--- src/rtl/proc_mc_pkg.sv ---
// Shared types and instruction field positions for the proc_mc processor.
// The PROC_MC_MUL_EN build option adds OP_MUL to the executed opcode set.
package proc_mc_pkg;

    typedef enum logic [2:0] {
        ST_RESET = 3'd0,
        ST_FETCH = 3'd1,
        ST_EXEC  = 3'd2,
        ST_MEM   = 3'd3,
        ST_HALT  = 3'd4
    } e_state;

    typedef enum logic [3:0] {
        OP_NOP    = 4'h0,
        OP_OUTI   = 4'h1,
        OP_OUTLOC = 4'h2,
        OP_LI     = 4'h3,
        OP_OUTR   = 4'h4,
        OP_LD     = 4'h5,
        OP_ST     = 4'h6,
        OP_ADDI   = 4'h7,
        OP_BNZ    = 4'h8,
        OP_MUL    = 4'h9,
        OP_HALT   = 4'hF
    } e_op;

    localparam int REG_MSB = 15;
    localparam int REG_LSB = 12;
    localparam int OP_MSB  = 11;
    localparam int OP_LSB  = 8;
    localparam int IMM_MSB = 7;
    localparam int IMM_LSB = 0;

endpackage

--- src/rtl/proc_mc_regfile.sv ---
// NUM_REGS x DATA_W register file: combinational read, synchronous write, async clear.
// With PROC_MC_MUL_EN defined a second read port feeds the multiplier.
module proc_mc_regfile #(
    parameter int DATA_W   = 16,
    parameter int NUM_REGS = 16,
    parameter int RA_W     = 4
) (
    input  logic              clk,
    input  logic              rst_n,
    input  logic [RA_W-1:0]   rd_addr,
    output logic [DATA_W-1:0] rd_data,
`ifdef PROC_MC_MUL_EN
    input  logic [RA_W-1:0]   rd2_addr,
    output logic [DATA_W-1:0] rd2_data,
`endif
    input  logic              we,
    input  logic [RA_W-1:0]   wr_addr,
    input  logic [DATA_W-1:0] wr_data,
    output logic [DATA_W-1:0] x1
);

    logic [DATA_W-1:0] regs_q [NUM_REGS];
    logic [DATA_W-1:0] regs_d [NUM_REGS];

    // next register contents: single write port
    always_comb begin
        regs_d = regs_q;
        if (we) begin
            regs_d[wr_addr] = wr_data;
        end else begin
            regs_d[wr_addr] = regs_q[wr_addr];
        end
    end

    // register storage with asynchronous clear
    always_ff @(posedge clk or negedge rst_n) begin
        if (!rst_n) begin
            for (int i = 0; i < NUM_REGS; i++) begin
                regs_q[i] <= '0;
            end
        end else begin
            regs_q <= regs_d;
        end
    end

    assign rd_data = regs_q[rd_addr];
`ifdef PROC_MC_MUL_EN
    assign rd2_data = regs_q[rd2_addr];
`endif
    assign x1 = regs_q[1];

endmodule

--- src/rtl/proc_mc.sv ---
// Multi-cycle processor: FETCH/EXEC/MEM over a req/ack unified memory port.
// Define PROC_MC_MUL_EN to execute op 9 (MUL); otherwise op 9 halts as illegal.
module proc_mc
    import proc_mc_pkg::*;
#(
    parameter int DATA_W   = 16,
    parameter int ADDR_W   = 16,
    parameter int NUM_REGS = 16
) (
    input  logic              clk,
    input  logic              rst_n,
    output logic              mem_req,
    output logic              mem_we,
    output logic [ADDR_W-1:0] mem_addr,
    output logic [DATA_W-1:0] mem_wdata,
    input  logic              mem_ack,
    input  logic [DATA_W-1:0] mem_rdata,
    output logic [DATA_W-1:0] out,
    output logic              outen,
    output logic [ADDR_W-1:0] pc,
    output logic [2:0]        state,
    output logic              halted,
    output logic              illegal,
    output logic [DATA_W-1:0] x1
);

    localparam int RA_W = $clog2(NUM_REGS);
    localparam logic [ADDR_W-1:0] PC_ONE = {{(ADDR_W-1){1'b0}}, 1'b1};

    e_state            state_q, state_d;
    logic [ADDR_W-1:0] pc_q, pc_d, maddr_q, maddr_d;
    logic [15:0]       instr_q, instr_d;
    logic [DATA_W-1:0] out_q, out_d, mwdata_q, mwdata_d;
    logic              outen_q, outen_d, illegal_q, illegal_d, mwe_q, mwe_d;

    logic [3:0]        rsel_s;
    e_op               op_s;
    logic [7:0]        imm_s;
    logic [DATA_W-1:0] imm_dw_s, rdata_s, rf_wdata_s;
    logic [ADDR_W-1:0] imm_aw_s;
    logic              rf_we_s;

    assign rsel_s   = instr_q[REG_MSB:REG_LSB];
    assign op_s     = e_op'(instr_q[OP_MSB:OP_LSB]);
    assign imm_s    = instr_q[IMM_MSB:IMM_LSB];
    assign imm_dw_s = DATA_W'(imm_s);
    assign imm_aw_s = ADDR_W'(imm_s);

`ifdef PROC_MC_MUL_EN
    logic [DATA_W-1:0] rdata2_s, mul_s;
    assign mul_s = rdata_s * rdata2_s;
`endif

    proc_mc_regfile #(
        .DATA_W   (DATA_W),
        .NUM_REGS (NUM_REGS),
        .RA_W     (RA_W)
    ) u_regfile (
        .clk      (clk),
        .rst_n    (rst_n),
        .rd_addr  (rsel_s[RA_W-1:0]),
        .rd_data  (rdata_s),
`ifdef PROC_MC_MUL_EN
        .rd2_addr (imm_s[RA_W-1:0]),
        .rd2_data (rdata2_s),
`endif
        .we       (rf_we_s),
        .wr_addr  (rsel_s[RA_W-1:0]),
        .wr_data  (rf_wdata_s),
        .x1       (x1)
    );

    // next-state, datapath updates and register-file write control
    always_comb begin
        state_d    = state_q;
        pc_d       = pc_q;
        instr_d    = instr_q;
        out_d      = out_q;
        outen_d    = 1'b0;
        illegal_d  = illegal_q;
        maddr_d    = maddr_q;
        mwe_d      = mwe_q;
        mwdata_d   = mwdata_q;
        rf_we_s    = 1'b0;
        rf_wdata_s = '0;
        case (state_q)
            ST_RESET: state_d = ST_FETCH;
            ST_FETCH: begin
                if (mem_ack) begin
                    instr_d = mem_rdata[15:0];
                    state_d = ST_EXEC;
                end else begin
                    state_d = ST_FETCH;
                end
            end
            ST_EXEC: begin
                state_d = ST_FETCH;
                pc_d    = pc_q + PC_ONE;
                if ({1'b0, rsel_s} >= 5'(NUM_REGS)) begin
                    illegal_d = 1'b1;
                    state_d   = ST_HALT;
                    pc_d      = pc_q;
                end else begin
                    case (op_s)
                        OP_NOP:  state_d = ST_FETCH;
                        OP_OUTI: begin
                            out_d   = imm_dw_s;
                            outen_d = 1'b1;
                        end
                        // memory ops hold pc until the transfer is acknowledged
                        OP_OUTLOC, OP_LD, OP_ST: begin
                            maddr_d  = imm_aw_s;
                            mwe_d    = (op_s == OP_ST);
                            mwdata_d = rdata_s;
                            pc_d     = pc_q;
                            state_d  = ST_MEM;
                        end
                        OP_LI: begin
                            rf_we_s    = 1'b1;
                            rf_wdata_s = imm_dw_s;
                        end
                        OP_OUTR: begin
                            out_d   = rdata_s;
                            outen_d = 1'b1;
                        end
                        OP_ADDI: begin
                            rf_we_s    = 1'b1;
                            rf_wdata_s = rdata_s + imm_dw_s;
                        end
                        OP_BNZ: begin
                            if (rdata_s != '0) begin
                                pc_d = imm_aw_s;
                            end else begin
                                pc_d = pc_q + PC_ONE;
                            end
                        end
`ifdef PROC_MC_MUL_EN
                        OP_MUL: begin
                            if ({1'b0, imm_s[3:0]} >= 5'(NUM_REGS)) begin
                                illegal_d = 1'b1;
                                state_d   = ST_HALT;
                                pc_d      = pc_q;
                            end else begin
                                rf_we_s    = 1'b1;
                                rf_wdata_s = mul_s;
                            end
                        end
`endif
                        OP_HALT: begin
                            state_d = ST_HALT;
                            pc_d    = pc_q;
                        end
                        default: begin
                            illegal_d = 1'b1;
                            state_d   = ST_HALT;
                            pc_d      = pc_q;
                        end
                    endcase
                end
            end
            ST_MEM: begin
                if (mem_ack) begin
                    pc_d    = pc_q + PC_ONE;
                    state_d = ST_FETCH;
                    if (op_s == OP_LD) begin
                        rf_we_s    = 1'b1;
                        rf_wdata_s = mem_rdata;
                    end else if (op_s == OP_OUTLOC) begin
                        out_d   = mem_rdata;
                        outen_d = 1'b1;
                    end else begin
                        rf_we_s = 1'b0;
                    end
                end else begin
                    state_d = ST_MEM;
                end
            end
            ST_HALT: state_d = ST_HALT;
            default: state_d = ST_RESET;
        endcase
    end

    // architectural and control state registers
    always_ff @(posedge clk or negedge rst_n) begin
        if (!rst_n) begin
            state_q   <= ST_RESET;
            pc_q      <= '0;
            instr_q   <= 16'h0000;
            out_q     <= '0;
            outen_q   <= 1'b0;
            illegal_q <= 1'b0;
            maddr_q   <= '0;
            mwe_q     <= 1'b0;
            mwdata_q  <= '0;
        end else begin
            state_q   <= state_d;
            pc_q      <= pc_d;
            instr_q   <= instr_d;
            out_q     <= out_d;
            outen_q   <= outen_d;
            illegal_q <= illegal_d;
            maddr_q   <= maddr_d;
            mwe_q     <= mwe_d;
            mwdata_q  <= mwdata_d;
        end
    end

    assign mem_req   = (state_q == ST_FETCH) || (state_q == ST_MEM);
    assign mem_we    = (state_q == ST_MEM) && mwe_q;
    assign mem_addr  = (state_q == ST_FETCH) ? pc_q :
                       ((state_q == ST_MEM) ? maddr_q : '0);
    assign mem_wdata = (state_q == ST_MEM) ? mwdata_q : '0;
    assign out       = out_q;
    assign outen     = outen_q;
    assign pc        = pc_q;
    assign state     = state_q;
    assign halted    = (state_q == ST_HALT);
    assign illegal   = illegal_q;

endmodule
--- config.mk ---
export PLATFORM = ihp-sg13g2
export DESIGN_NAME = proc_mc
export DESIGN_NICKNAME = d
export VERILOG_FILES = /design/src/rtl/proc_mc_pkg.sv /design/src/rtl/proc_mc_regfile.sv /design/src/rtl/proc_mc.sv
export SDC_FILE = /design/constraint.sdc
export NUM_CORES = 1
export LEC_CHECK = 0
export ABC_CLOCK_PERIOD_IN_PS = 2900
export BUFFER_PORTS_ARGS = -buffer_cell sg13g2_buf_2
export CORE_UTILIZATION = 33
export CTS_CLUSTER_DIAMETER = 60
export DETAILED_ROUTE_END_ITERATION = 6
export PLACE_DENSITY = 0.47
export SKIP_LAST_GASP = 1
export SYNTH_ARGS = -nofsm -noshare
export SYNTH_HDL_FRONTEND = slang
export SYNTH_HIERARCHICAL = 1
export SYNTH_SLANG_ARGS = --single-unit
--- constraint.sdc ---
create_clock -name clk -period 2.9 [get_ports clk]
set_clock_uncertainty 0.15 [all_clocks]
set_input_delay 0.435 -clock clk [delete_from_list [all_inputs] [get_ports clk]]
set_output_delay 0.435 -clock clk [all_outputs]
set_load 0.05 [all_outputs]
* After elaboration in Yosys (flattened, before gate mapping) *
Cells that the tools add are included.

word-level totals
  memories = 0
  register bits = 334
  latch bits = 0
  bits in read-only memories = 0
  RAM bits = 0
  output and inout bits = 88

operators by class
  multiply operators = 0
  multiplexer cells = 37
  equal/unequal tests = 18
  add/subtract/negate cells = 2
  reductions and logical operators = 18
  divide/modulo/power cells = 0
  $lt $le $gt $ge = 2
  bitwise operators = 2
  shifts and indexed selects = 0

operator list
  kind                                                                           count
  256-bit bitwise mux                                                            2
  256-bit 2-to-1 mux                                                             1
  16-bit 2-to-1 mux                                                              12
  16-bit case mux with 2 select lines                                            6
  16-bit binary-select mux with 4-bit select                                     1
  16-bit demux with 4-bit select                                                 1
  16-bit by 1-bit adder with 16-bit output (second input constant)               1
  16-bit by 8-bit adder with 16-bit output                                       1
  4-bit by 3-bit equality test with 1-bit output (second input constant)         4
  16-bit nonzero test                                                            1
  3-bit case mux with 5 select lines                                             1
  10-bit OR reduction                                                            1
  4-bit by 2-bit equality test with 1-bit output (second input constant)         2
  4-bit equality test (second input constant)                                    2
  8-bit 2-to-1 mux                                                               1
  1-bit 2-to-1 mux                                                               7
  3-bit by 2-bit equality test with 1-bit output (second input constant)         2
  2-bit != test (second input constant)                                          3
  3-bit case mux with 2 select lines                                             1
  2-bit AND reduction                                                            3
  6-bit OR reduction                                                             1
  5-bit greater-or-equal comparator (second input constant)                      1
  5-bit by 1-bit less-than comparator with 1-bit output (second input constant)  1
  4-bit NOT with 5-bit output                                                    1
  other kinds (18)                                                               22

* Longest topological paths before layout *
Gate-level depths: netlist (run 1).

  depth after elaboration = 9
  mapped depth = 20
  mapped depth without buffers = 13

* Modules after synthesis *
The synthesis (run 1) kept the hierarchy.

modules (own cells, without submodules)
  module           cells an instance  area an instance (µm²)  times used  sequential area each (µm²)
  proc_mc_regfile  1573               29090.9                 1           12541.1
  proc_mc          611                9201.8                  1           3821.1

* Worst setup path before layout (run 1) *
No wires, ideal clock.

  path kind = register to register
  start point = reg instr_q[13]
  end point = reg u_regfile/regs_q[136] in the netlist's numbering
  slack = 0.105 ns
  library setup time = 0.128 ns
  cell stages (with the launch flop) = 18
  required time = 2.622 ns
  arrival time = 2.518 ns
  path through = dfrbpq_1 -> buf_4 -> buf_1 -> mux4_1 -> buf_8 -> a22oi_1 -> or4_1 -> a21oi_1 -> or3_1 -> buf_2 -> nand4_1 -> nand3_1 -> nand2b_1 -> nand2b_1 -> nor4_2 -> buf_8 -> a21oi_1 -> a22oi_1

on the way
  cells in the longest elaborated chain, start to end = 9
  elaborated cells on any way between the ends = 15

RTL lines
  what                                                  RTL line               source
  start, declared                                       proc_mc.sv:32          logic [15:0] instr_q, instr_d;
  start signal, assigned                                proc_mc.sv:198         instr_q <= instr_d;
  4-bit NOT with 5-bit output (not written as such)     proc_mc_regfile.sv:46  assign rd_data = regs_q[rd_addr];
  16-bit binary-select mux with 4-bit select            proc_mc_regfile.sv:46
  16-bit 2-to-1 mux (not written as such) (2 in a row)  proc_mc_regfile.sv:46
  net rdata_s[1]                                        proc_mc.sv:39          logic [DATA_W-1:0] imm_dw_s, rdata_s, rf_wdata_s;
  16-bit by 8-bit adder with 16-bit output              proc_mc.sv:128         rf_wdata_s = rdata_s + imm_dw_s;
  16-bit case mux with 2 select lines                   proc_mc.sv:104         case (op_s)
  16-bit case mux with 2 select lines                   proc_mc.sv:86          case (state_q)
  net rf_wdata_s[8]                                     proc_mc.sv:39
  256-bit bitwise mux                                   proc_mc_regfile.sv:29  regs_d[wr_addr] = wr_data;
  256-bit 2-to-1 mux                                    proc_mc_regfile.sv:28  if (we) begin
  end signal, assigned                                  proc_mc_regfile.sv:42  regs_q <= regs_d;
  end, declared                                         proc_mc_regfile.sv:22  logic [DATA_W-1:0] regs_q [NUM_REGS];

The timed path passes the listed nets, and every way through them passes these cells. The select of a mux whose other input is x is not followed.
A chain may end at the register's enable or synchronous reset.

* Worst setup path after layout (run 1) *
  start point = reg instr_q[12]
  end point = reg pc_q[1], in the netlist pc[1]

on the way
  cells in the longest elaborated chain, start to end = 8

RTL lines
  what                                                  RTL line               source
  4-bit NOT with 5-bit output (not written as such)     proc_mc_regfile.sv:46
  16-bit binary-select mux with 4-bit select            proc_mc_regfile.sv:46
  16-bit 2-to-1 mux (not written as such) (2 in a row)  proc_mc_regfile.sv:46
  net rdata_s[12]                                       proc_mc.sv:39
  16-bit nonzero test                                   proc_mc.sv:131         if (rdata_s != '0) begin
  16-bit 2-to-1 mux                                     proc_mc.sv:131
  16-bit case mux with 2 select lines                   proc_mc.sv:104
  16-bit case mux with 2 select lines                   proc_mc.sv:86
  end signal, assigned                                  proc_mc.sv:197         pc_q <= pc_d;
  end, declared                                         proc_mc.sv:31          logic [ADDR_W-1:0] pc_q, pc_d, maddr_q, maddr_d;

The timed path passes the listed nets, and every way through them passes these cells. The select of a mux whose other input is x is not followed.

==> results of run 1 <==
==> final timing paths <==
kind	start	end	slack, ps	depth (start not counted)
max	instr_q[12]	pc[1]	120	13
max reg2reg	instr_q[12]	pc[1]	120	13
min in group asynchronous	rst_n	u_regfile/regs_q[27]	430	2
min reg2reg	out[12]	out[12]	130	2
min	out[12]	out[12]	130	2
max in group asynchronous	rst_n	u_regfile/regs_q[32]	1440	5
==> area by class of cell <==
cell class / count / area, µm²
Clock buffer: 76 / 3290
Sequential cell: 334 / 16400
Timing Repair Buffer: 507 / 4730
Fill cell: 7149 / 72100
Multi-Input combinational cell: 1422 / 17100
Inverter: 152 / 827
Clock inverter: 15 / 96.2
==> power groups by stage <==
stage / sequential, mW / clock [mW] / combinational [mW]
after floorplan: 9.65 / 0 / 8.66
after global placement: 9.84 / 0 / 10.7
after detailed placement: 9.86 / 0 / 10.9
after CTS: 9.82 / 5.32 / 10.9
after global routing: 9.99 / 5.50 / 12.1
final: 9.82 / 5.30 / 11.2
==> metal layers <==
layer	vias up	share of wire (%)
Metal5	-	0.018
Metal4	4	3.1
Metal3	448	47
Metal2	8481	50
Metal1	8593	-
==> worst max-delay path: stages, from the launching register on <==
cell and delay, ps:
dfrbpq_2 200, buf_8 80, buf_8 90, buf_1 140
buf_2 230, mux4_1 300, mux4_1 290, buf_1 150
nor4_1 250, nand4_1 210, and3_1 240, buf_2 130
o21ai_1 100, a22oi_1 80
==> Yosys cell counts <==
master	instances	share of area, %
dfrbpq_1	334	43
nand2_1	237	4.5
o21ai_1	200	4.7
a21oi_1	166	3.9
inv_1	152	2.2
a22oi_1	150	4.2
mux2_1	148	7.0
buf_2	80	1.9
mux4_1	80	8.0
nor2_1	75	1.4
buf_4	73	2.8
nand3_1	69	1.6
nand2b_1	60	1.4
buf_8	56	3.4
buf_1	53	1.0
and2_1	47	1.1
nand4_1	38	1.1
nand3b_1	25	0.83
nor4_2	19	1.1
a21o_1	14	0.46
buf_16	14	1.7
nor3_1	12	0.28
xnor2_1	10	0.38
nor2b_1	9	0.21
nor4_1	9	0.26
and3_1	8	0.27
or2_1	8	0.19
nand2_2	6	0.17
nor2b_2	6	0.20
or4_1	5	0.19
nor2_2	4	0.11
nor3_2	4	0.17
or3_1	4	0.13
a221oi_1	3	0.11
a21oi_2	2	0.076
xor2_1	2	0.076
and4_1	1	0.038
nand2b_2	1	0.038
==> repair_timing <==
action / CTS / global route
pin swaps: 2 / 28
endpoints found under the setup margin: 66 / 194
setup buffers: 4 / 20
resized for setup: 3 / 42
==> kinds of logic after synthesis <==
group / after synthesis
muxes: 228
xor gates and xnor gates: 12
and+or+nand+nor: 647
buffers and inverters: 428
AOI/OAI and AO/OA: 535
DFF: 334
==> registers in the layout, summed over array words and instances, names as in the netlist <==
signal,cells
illegal,1
state,3
instr_q,16
maddr_q,8
mwe_q,1
out,16
u_regfile/regs_q,240
outen,1
pc,16
mwdata_q,16
u_regfile/x1,16
==> per-stage QoR <==
step / setup WS, ps / util [%] / hold WS, ps / TNS (ps) / total power, mW
final: 118 / 37.0 / 133 / 0 / 26.4
after global routing: -32.7 / 37.0 / 118 / -890 / 27.6
after CTS: 0.991 / 36.7 / 108 / 0 / 26.1
after detailed placement: -71.9 / 33.7 / 128 / -1560 / 20.7
after global placement: -50.8 / 33.7 / 124 / -749 / 20.6
after floorplan: 105 / - / 112 / 0 / 18.3
==> flow_summary.json, run 1 <==
{
  "p_int_mw": 17.5,
  "drive_above_1_share_pct": 14.5,
  "route.detailed.drc": 0,
  "wl_per_cell_um": 37.4,
  "p_sw_mw": 8.88,
  "fin_crit_sh_pct": 95.9,
  "crit_path_end_kind": "register",
  "rsz0062_at_grt": "true",
  "pwr-share-seq_pct": 37.2,
  "die_h_um": 376,
  "clock_path_buffers": 3,
  "cellPowerDensity_nw_per_um2": 621,
  "metal4_usage_pct": 0.0653,
  "fmax_mhz": 359,
  "setup_violations": 0,
  "p_clk_share_pct": 20.1,
  "power_frac_comb_pct": 42.6,
  "cts_tree": "built",
  "hold_viol_final": 0,
  "mostFrequentLayoutCells": "332 x dfrbpq_1, 293 x buf_1, 234 x nand2_1, 200 x o21ai_1, 165 x buf_2",
  "slew-limit-headroom_pct": 77.2,
  "maxSlewViolCount": 0,
  "grt_pass1_vias": 17700,
  "synth-compound-area-share_pct": 13.6,
  "gr-usage-metal2_pct": 19.6,
  "drt_iter0_drc": 1069,
  "antenna_left": 0,
  "cp-start-kind": "register",
  "hold_buffers": 0,
  "grtUsagemetal3_pct": 14.5,
  "avgSynthCellArea_um2": 17.5,
  "root_buffer": "buf_16",
  "status": "completed",
  "critical_path_class": "reg2reg",
  "core_region_area_um2": 114000,
  "gp_congestion": 0.499,
  "diodes": 0,
  "fp.dieW_um": 376,
  "stdcell_count": 2506,
  "arrival_ps": 2790,
  "metal2_length_um": 46600,
  "globalRouteTotalUtil_pct": 8.44,
  "grt_overflow": 0,
  "syn_to_final_growth_pct": 10.7,
  "portBuffers": 106,
  "ir_drop_v": 0.00905,
  "muxShareOfSynthArea_pct": 15.0,
  "final_common_cell": "dfrbpq_1",
  "hold_class": "reg2reg",
  "switching_share_pct": 33.7,
  "metal3_length_um": 44300,
  "drv_fanout": 0,
  "cts_sinks": 334,
  "nets": 2495,
  "synth_cells": 2184,
  "synth-simple-area-share_pct": 15.3,
  "period_minus_slack_ps": 2780,
  "initial_core_util_pct": 33.5,
  "dp_cells": 2393,
  "viasPerCell": 6.99,
  "cap_violations": 0,
  "ys_ff_latch": 334,
  "vias": 17500,
  "ios": 107,
  "synth.distinct_cells": 38,
  "seq_area_frac_synth_pct": 42.7,
  "routed_wl_um": 93700,
  "grt_max_degree": 9,
  "path_clk_slew_ps": 30,
  "tightest_slew_ps": 572,
  "drt_first_pass_iters": 5,
  "htreeDepth": 3,
  "clkLatencyLatePin_ps": 300,
  "stdcell_area_um2": 42400,
  "worstPathRequired_ps": 2910,
  "dieArea_um2": 141000,
  "yosysWarnings": 4,
  "numCtsBuffers": 59,
  "leakagePower_nw": 4780,
  "antenna_found_initial": 0,
  "dr_wl_metal4_um": 2870,
  "synthXorXnorAreaFrac_pct": 0.455,
  "place_area_um2": 38500,
  "synth_nets": 2203,
  "taps": 0,
  "synth_area_um2": 38300,
  "dp_hpwl_um": 72400,
  "top_usage_layer": "Metal2",
  "rows": 89,
  "synth_comb_area_leader": "simple AND/OR/NAND/NOR gates",
  "grt_pass1_wl_um": 137000,
  "critPathMaxFanout": 8
}
No activity file was read; power rests on OpenSTA's default activity.
==> run 2: changes to the inputs <==
--- a/config.mk
+++ b/config.mk
@@ -10,7 +10,9 @@
 export CORE_UTILIZATION = 33
 export CTS_CLUSTER_DIAMETER = 60
 export DETAILED_ROUTE_END_ITERATION = 6
+export GPL_ROUTABILITY_DRIVEN = 0
 export PLACE_DENSITY = 0.47
+export REMOVE_ABC_BUFFERS = 1
 export SKIP_LAST_GASP = 1
 export SYNTH_ARGS = -nofsm -noshare
 export SYNTH_HDL_FRONTEND = slang
==> run 2 against run 1 <==
Sequential cell count unchanged. Critical path type unchanged. Clock power increased by 7.2%. Sequential power about the same. Sequential share of layout area decreased by 0.63 points.
==> flow_summary.json, run 2 (same netlist as run 1, synthesis figures left out) <==
{
  "cap_violations": 0,
  "fp.dieW_um": 376,
  "cts_tree": "built",
  "syn_to_final_growth_pct": 12.6,
  "viasPerCell": 6.89,
  "rows": 89,
  "fmax_mhz": 359,
  "place_ws_ps": -73.8,
  "final_common_cell": "dfrbpq_1",
  "tightest_slew_ps": 530,
  "globalRouteTotalUtil_pct": 8.52,
  "slew-limit-headroom_pct": 78.9,
  "antenna_left": 0,
  "grt_pass1_vias": 17900,
  "status": "completed",
  "nets": 2527,
  "cellPowerDensity_nw_per_um2": 624,
  "layout_setup_ws_ps": 112,
  "clkLatencyLatePin_ps": 300,
  "grt_pass1_wl_um": 140000,
  "period_minus_slack_ps": 2790,
  "initial_core_util_pct": 33.5,
  "leakagePower_nw": 4750,
  "vias": 17500,
  "maxSlewViolCount": 0,
  "wl_per_cell_um": 37.2,
  "grt_overflow": 0,
  "root_buffer": "buf_16",
  "ir_drop_v": 0.0114,
  "hold_viol_final": 0,
  "drt_iter0_drc": 980,
  "ios": 107,
  "mostFrequentLayoutCells": "333 x dfrbpq_1, 291 x buf_1, 235 x nand2_1, 200 x o21ai_1, 169 x buf_2",
  "drv_fanout": 0,
  "worstPathRequired_ps": 2910,
  "crit_slowest_cell": "mux4_1",
  "slowest_delay_ps": 280,
  "critPathMaxFanout": 8,
  "htreeDepth": 3,
  "routed_wl_um": 94500,
  "core_region_area_um2": 114000,
  "final.fill_count": 7146,
  "worst-r2r-setup-slack_ps": 110,
  "largest_register_ff_count": 240,
  "path_clk_slew_ps": 30,
  "setup_violations": 0,
  "die_h_um": 376,
  "diodes": 0,
  "dp_hpwl_um": 73400,
  "taps": 0,
  "fin_crit_sh_pct": 96.1,
  "antenna_found_initial": 0,
  "numCtsBuffers": 65,
  "clock_path_buffers": 3,
  "rsz0062_at_grt": "true",
  "crit_chain": "buf_8, buf_8, buf_16, mux4_1, mux4_1, nand2_1, nand4_1, buf_4, a21o_2, o21ai_1, buf_2, nand4_1, nand4_1, nand2b_1, nand2_1, nor4_2, buf_4, a21oi_1, a22oi_1",
  "dieArea_um2": 141000,
  "arrival_ps": 2790,
  "drt_first_pass_iters": 5,
  "portBuffers": 106,
  "hold_slack_ps": 130,
  "route.detailed.drc": 0,
  "critical_path_class": "reg2reg",
  "crit_path_end_kind": "register",
  "hold_buffers": 0,
  "critical_path.most_common_cell": "nand4_1",
  "hold_class": "reg2reg",
  "grt_max_degree": 9,
  "stdcell_count": 2541,
  "top_register": "u_regfile/regs_q",
  "cp-start-kind": "register",
  "drive_above_1_share_pct": 15.7,
  "cts_sinks": 334,
  "dp_cells": 2420
}
[run 2: routing by layer]
metal | track usage (%) | vias to the layer above | wire [µm]
Metal5 | 0 | - | 39
Metal4 | 0.0980 | 5 | 2280
Metal3 | 14.2 | 342 | 43600
Metal2 | 20.3 | 8490 | 48500
Metal1 | - | 8658 | -
[run 2: what timing repair did]
| item | in CTS | in global routing |
|---|---|---|
| hold endpoints to repair | 0 | 0 |
| setup buffers | 2 | 19 |
| endpoints found under the setup margin | 50 | 129 |
| pin swaps | 3 | 42 |
| resized for setup | 4 | 40 |
[run 2: path summary, 6_finish.rpt]
| path | start | to | cells past startpoint |
|---|---|---|---|
| max | instr_q[12] | u_regfile/regs_q[31] | 19 |
| min | illegal | illegal | 1 |
| max reg2reg | instr_q[12] | u_regfile/regs_q[31] | 19 |
| min reg2reg | illegal | illegal | 1 |
| max in group asynchronous | rst_n | u_regfile/regs_q[90] | 5 |
| min in group asynchronous | rst_n | u_regfile/regs_q[9] | 1 |
[run 2: through the flow]
step | TNS (ps) | power, mW | utilization (%) | cell area [µm²]
after floorplan | -541210 | 17.6 | - | 34200
after global placement | -583 | 20.7 | 34.0 | 39000
after detailed placement | -985 | 20.8 | 34.0 | 39000
after CTS | 0 | 26.6 | 37.3 | 42700
after global routing | -714 | 28.2 | 37.7 | 43100
final | 0 | 26.9 | 37.7 | 43100
[run 2: worst max-delay path: cells and delay by family, from the launching register on]
| kind | cells | cell delay (ps) |
|---|---|---|
| AND/OR/NAND/NOR | 7 | 720 |
| flip-flops | 1 | 190 |
| AO/OA/AOI/OAI | 4 | 460 |
| buffers and inverters | 6 | 620 |
| multiplexers | 2 | 500 |
[run 2: area by class of cell]
type	count	area [µm²]	share of cell area (%)
multi-input cells	1422	17100	39.6
clock inverters	17	129	0.299
repair buffers	533	5140	11.9
inverters	152	827	1.92
flip-flops and latches	334	16400	38.0
clock buffers	83	3570	8.28
[run 2: power breakdown]
part           total [mW]  internal, mW  switching (mW)
clock network        5.68          3.96            1.72
registers            9.85          8.76            1.09
logic                11.4          5.21            6.15
total                26.9          17.9            8.95
==> run 3: changes to the inputs <==
--- a/config.mk
+++ b/config.mk
@@ -5,13 +5,13 @@
 export SDC_FILE = /design/constraint.sdc
 export NUM_CORES = 1
 export LEC_CHECK = 0
-export ABC_CLOCK_PERIOD_IN_PS = 2900
+export ABC_CLOCK_PERIOD_IN_PS = 3550
 export BUFFER_PORTS_ARGS = -buffer_cell sg13g2_buf_2
 export CORE_UTILIZATION = 33
 export CTS_CLUSTER_DIAMETER = 60
 export DETAILED_ROUTE_END_ITERATION = 6
 export GPL_ROUTABILITY_DRIVEN = 0
-export PLACE_DENSITY = 0.47
+export PLACE_DENSITY = 0.46
 export REMOVE_ABC_BUFFERS = 1
 export SKIP_LAST_GASP = 1
 export SYNTH_ARGS = -nofsm -noshare
==> constraint.sdc (replaced) <==
create_clock -name clk -period 3.55 [get_ports clk]
set_clock_uncertainty 0.15 [all_clocks]
set_input_delay 0.5325 -clock clk [delete_from_list [all_inputs] [get_ports clk]]
set_output_delay 0.5325 -clock clk [all_outputs]
set_load 0.05 [all_outputs]
==> run 3 against run 2 <==
Critical path depth shrank 4. Global-route usage shrank 0.13 points. First-iteration DRC count shrank 4.9%. Via count shrank 1.6%. Die area is the same. Setup slack gained 120 ps. Total power shrank 23%. Wire length shrank 1.5%. Cell count shrank 4.7%. Register-to-register slack gained 120 ps. Cell area shrank 4.5%.
==> flow_summary.json, run 3 (same netlist as run 1, synthesis figures left out) <==
{
  "status": "completed",
  "grt_max_degree": 9,
  "critical_path_class": "reg2reg",
  "antenna_left": 0,
  "htreeDepth": 3,
  "final.setup.tns_ps": 0,
  "ios": 107,
  "final_util_pct": 35.9,
  "grt_pass1_vias": 17200,
  "route.detailed.drc": 0,
  "tightest_slew_ps": 651,
  "path_clk_slew_ps": 20,
  "p_sw_mw": 7.05,
  "largest_register_ff_count": 240,
  "routed_wl_um": 93000,
  "numCtsBuffers": 65,
  "ir_drop_v": 0.00837,
  "drv_fanout": 0,
  "cts_sinks": 334,
  "fp.dieW_um": 376,
  "worst-r2r-setup-slack_ps": 230,
  "timing.rr.start": "instr_q[12]",
  "globalRouteTotalUtil_pct": 8.39,
  "final_common_cell": "dfrbpq_1",
  "die_h_um": 376,
  "leakagePower_nw": 4820,
  "rsz0062_at_grt": "false",
  "hold_start": "out[15]",
  "diodes": 0,
  "switching_share_pct": 33.9,
  "critPathMaxFanout": 8,
  "crit_path_end": "u_regfile/regs_q[216]",
  "cellPowerDensity_nw_per_um2": 506,
  "wl_per_cell_um": 38.4,
  "slew-limit-headroom_pct": 74.0,
  "p_int_mw": 13.8,
  "drive_above_1_share_pct": 11.5,
  "maxSlewViolCount": 0,
  "worstPathRequired_ps": 3560,
  "dp_cells": 2318,
  "drt_first_pass_iters": 6,
  "grt_pass1_wl_um": 137000,
  "pwr-share-seq_pct": 38.7,
  "cts_tree": "built",
  "syn_to_final_growth_pct": 7.47,
  "critPathLaunch": "instr_q[12]",
  "hold_slack_ps": 133,
  "hold_class": "reg2reg",
  "p_clk_share_pct": 22.0,
  "hold_viol_final": 0,
  "period_minus_slack_ps": 3320,
  "timing.rr.end": "u_regfile/regs_q[216]",
  "arrival_ps": 3320,
  "stdcell_count": 2422,
  "viasPerCell": 7.11,
  "portBuffers": 106,
  "fmax_mhz": 302,
  "cp-start-kind": "register",
  "dieArea_um2": 141000,
  "root_buffer": "buf_16",
  "clock_path_buffers": 3,
  "clkLatencyLatePin_ps": 290,
  "initial_core_util_pct": 33.5,
  "grt_overflow": 0,
  "rows": 89,
  "top_register": "u_regfile/regs_q",
  "drt_iter0_drc": 932,
  "hold_buffers": 0,
  "nets": 2407,
  "antenna_found_initial": 0,
  "power_frac_comb_pct": 39.3,
  "r2r_cells": 15,
  "taps": 0,
  "dp_hpwl_um": 72300,
  "vias": 17200,
  "fin_crit_sh_pct": 93.4,
  "cap_violations": 0,
  "mostFrequentLayoutCells": "334 x dfrbpq_1, 271 x buf_1, 237 x nand2_1, 200 x o21ai_1, 166 x a21oi_1",
  "setup_violations": 0,
  "core_region_area_um2": 114000,
  "crit_path_end_kind": "register"
}
[run 3: worst max-delay path, cell delays in order, from the launching register on]
cell	delay [ps]
dfrbpq_1	310
buf_8	160
buf_1	170
mux4_1	130
mux4_1	300
a22oi_1	170
or4_1	270
a21oi_1	220
or3_1	200
nand4_1	140
nand3_1	70
nand2b_1	130
nand2b_1	120
nor4_2	390
a21oi_1	150
a22oi_1	100
[run 3: worst min path at each step]
stage | endpoint | slack [ps] | cells after the start
after floorplan | mwdata_q[13] | 110 | 2
after global placement | out[14] | 130 | 2
after detailed placement | maddr_q[2] | 130 | 2
after CTS | out[15] | 140 | 2
after global routing | maddr_q[2] | 150 | 2
final | out[15] | 130 | 2
[run 3: power groups by stage]
stage | clock, mW | sequential [mW] | combinational [mW]
final | 4.59 | 8.06 | 8.17
after detailed placement | 0 | 8.09 | 8.13
after CTS | 4.62 | 8.06 | 8.15
after floorplan | 0 | 8.47 | 5.92
after global placement | 0 | 8.09 | 8.01
after global routing | 4.77 | 8.22 | 8.87
[run 3: final cells by class]
class / count / area [µm²]
Multi-Input combinational cell: 1422 / 17000
Clock buffer: 81 / 3520
Sequential cell: 334 / 16400
Inverter: 152 / 827
Fill cell: 7294 / 73300
Timing Repair Buffer: 413 / 3310
Clock inverter: 20 / 143
[run 3: through the flow]
step	total power [mW]	area [µm²]	setup slack [ps]
after floorplan	14.4	34200	-1540
after global placement	16.1	37400	109
after detailed placement	16.2	37400	95.2
after CTS	20.8	41100	74.3
after global routing	21.9	41200	6.68
final	20.8	41200	234
[run 3: routing by layer]
metal / vias to the layer above / routed length (µm) / track usage (%) / part of all wire [%]
Metal5: - / 36 / 0 / 0.039
Metal4: 8 / 2320 / 0.0505 / 2.5
Metal3: 382 / 42700 / 13.7 / 46
Metal2: 8418 / 48000 / 20.4 / 52
Metal1: 8404 / - / - / -
[run 3: repair_timing]
| item | CTS | global route |
|---|---|---|
| endpoints found under the setup margin | 0 | 39 |
| setup buffers | 0 | 3 |
| resized for setup | 0 | 3 |
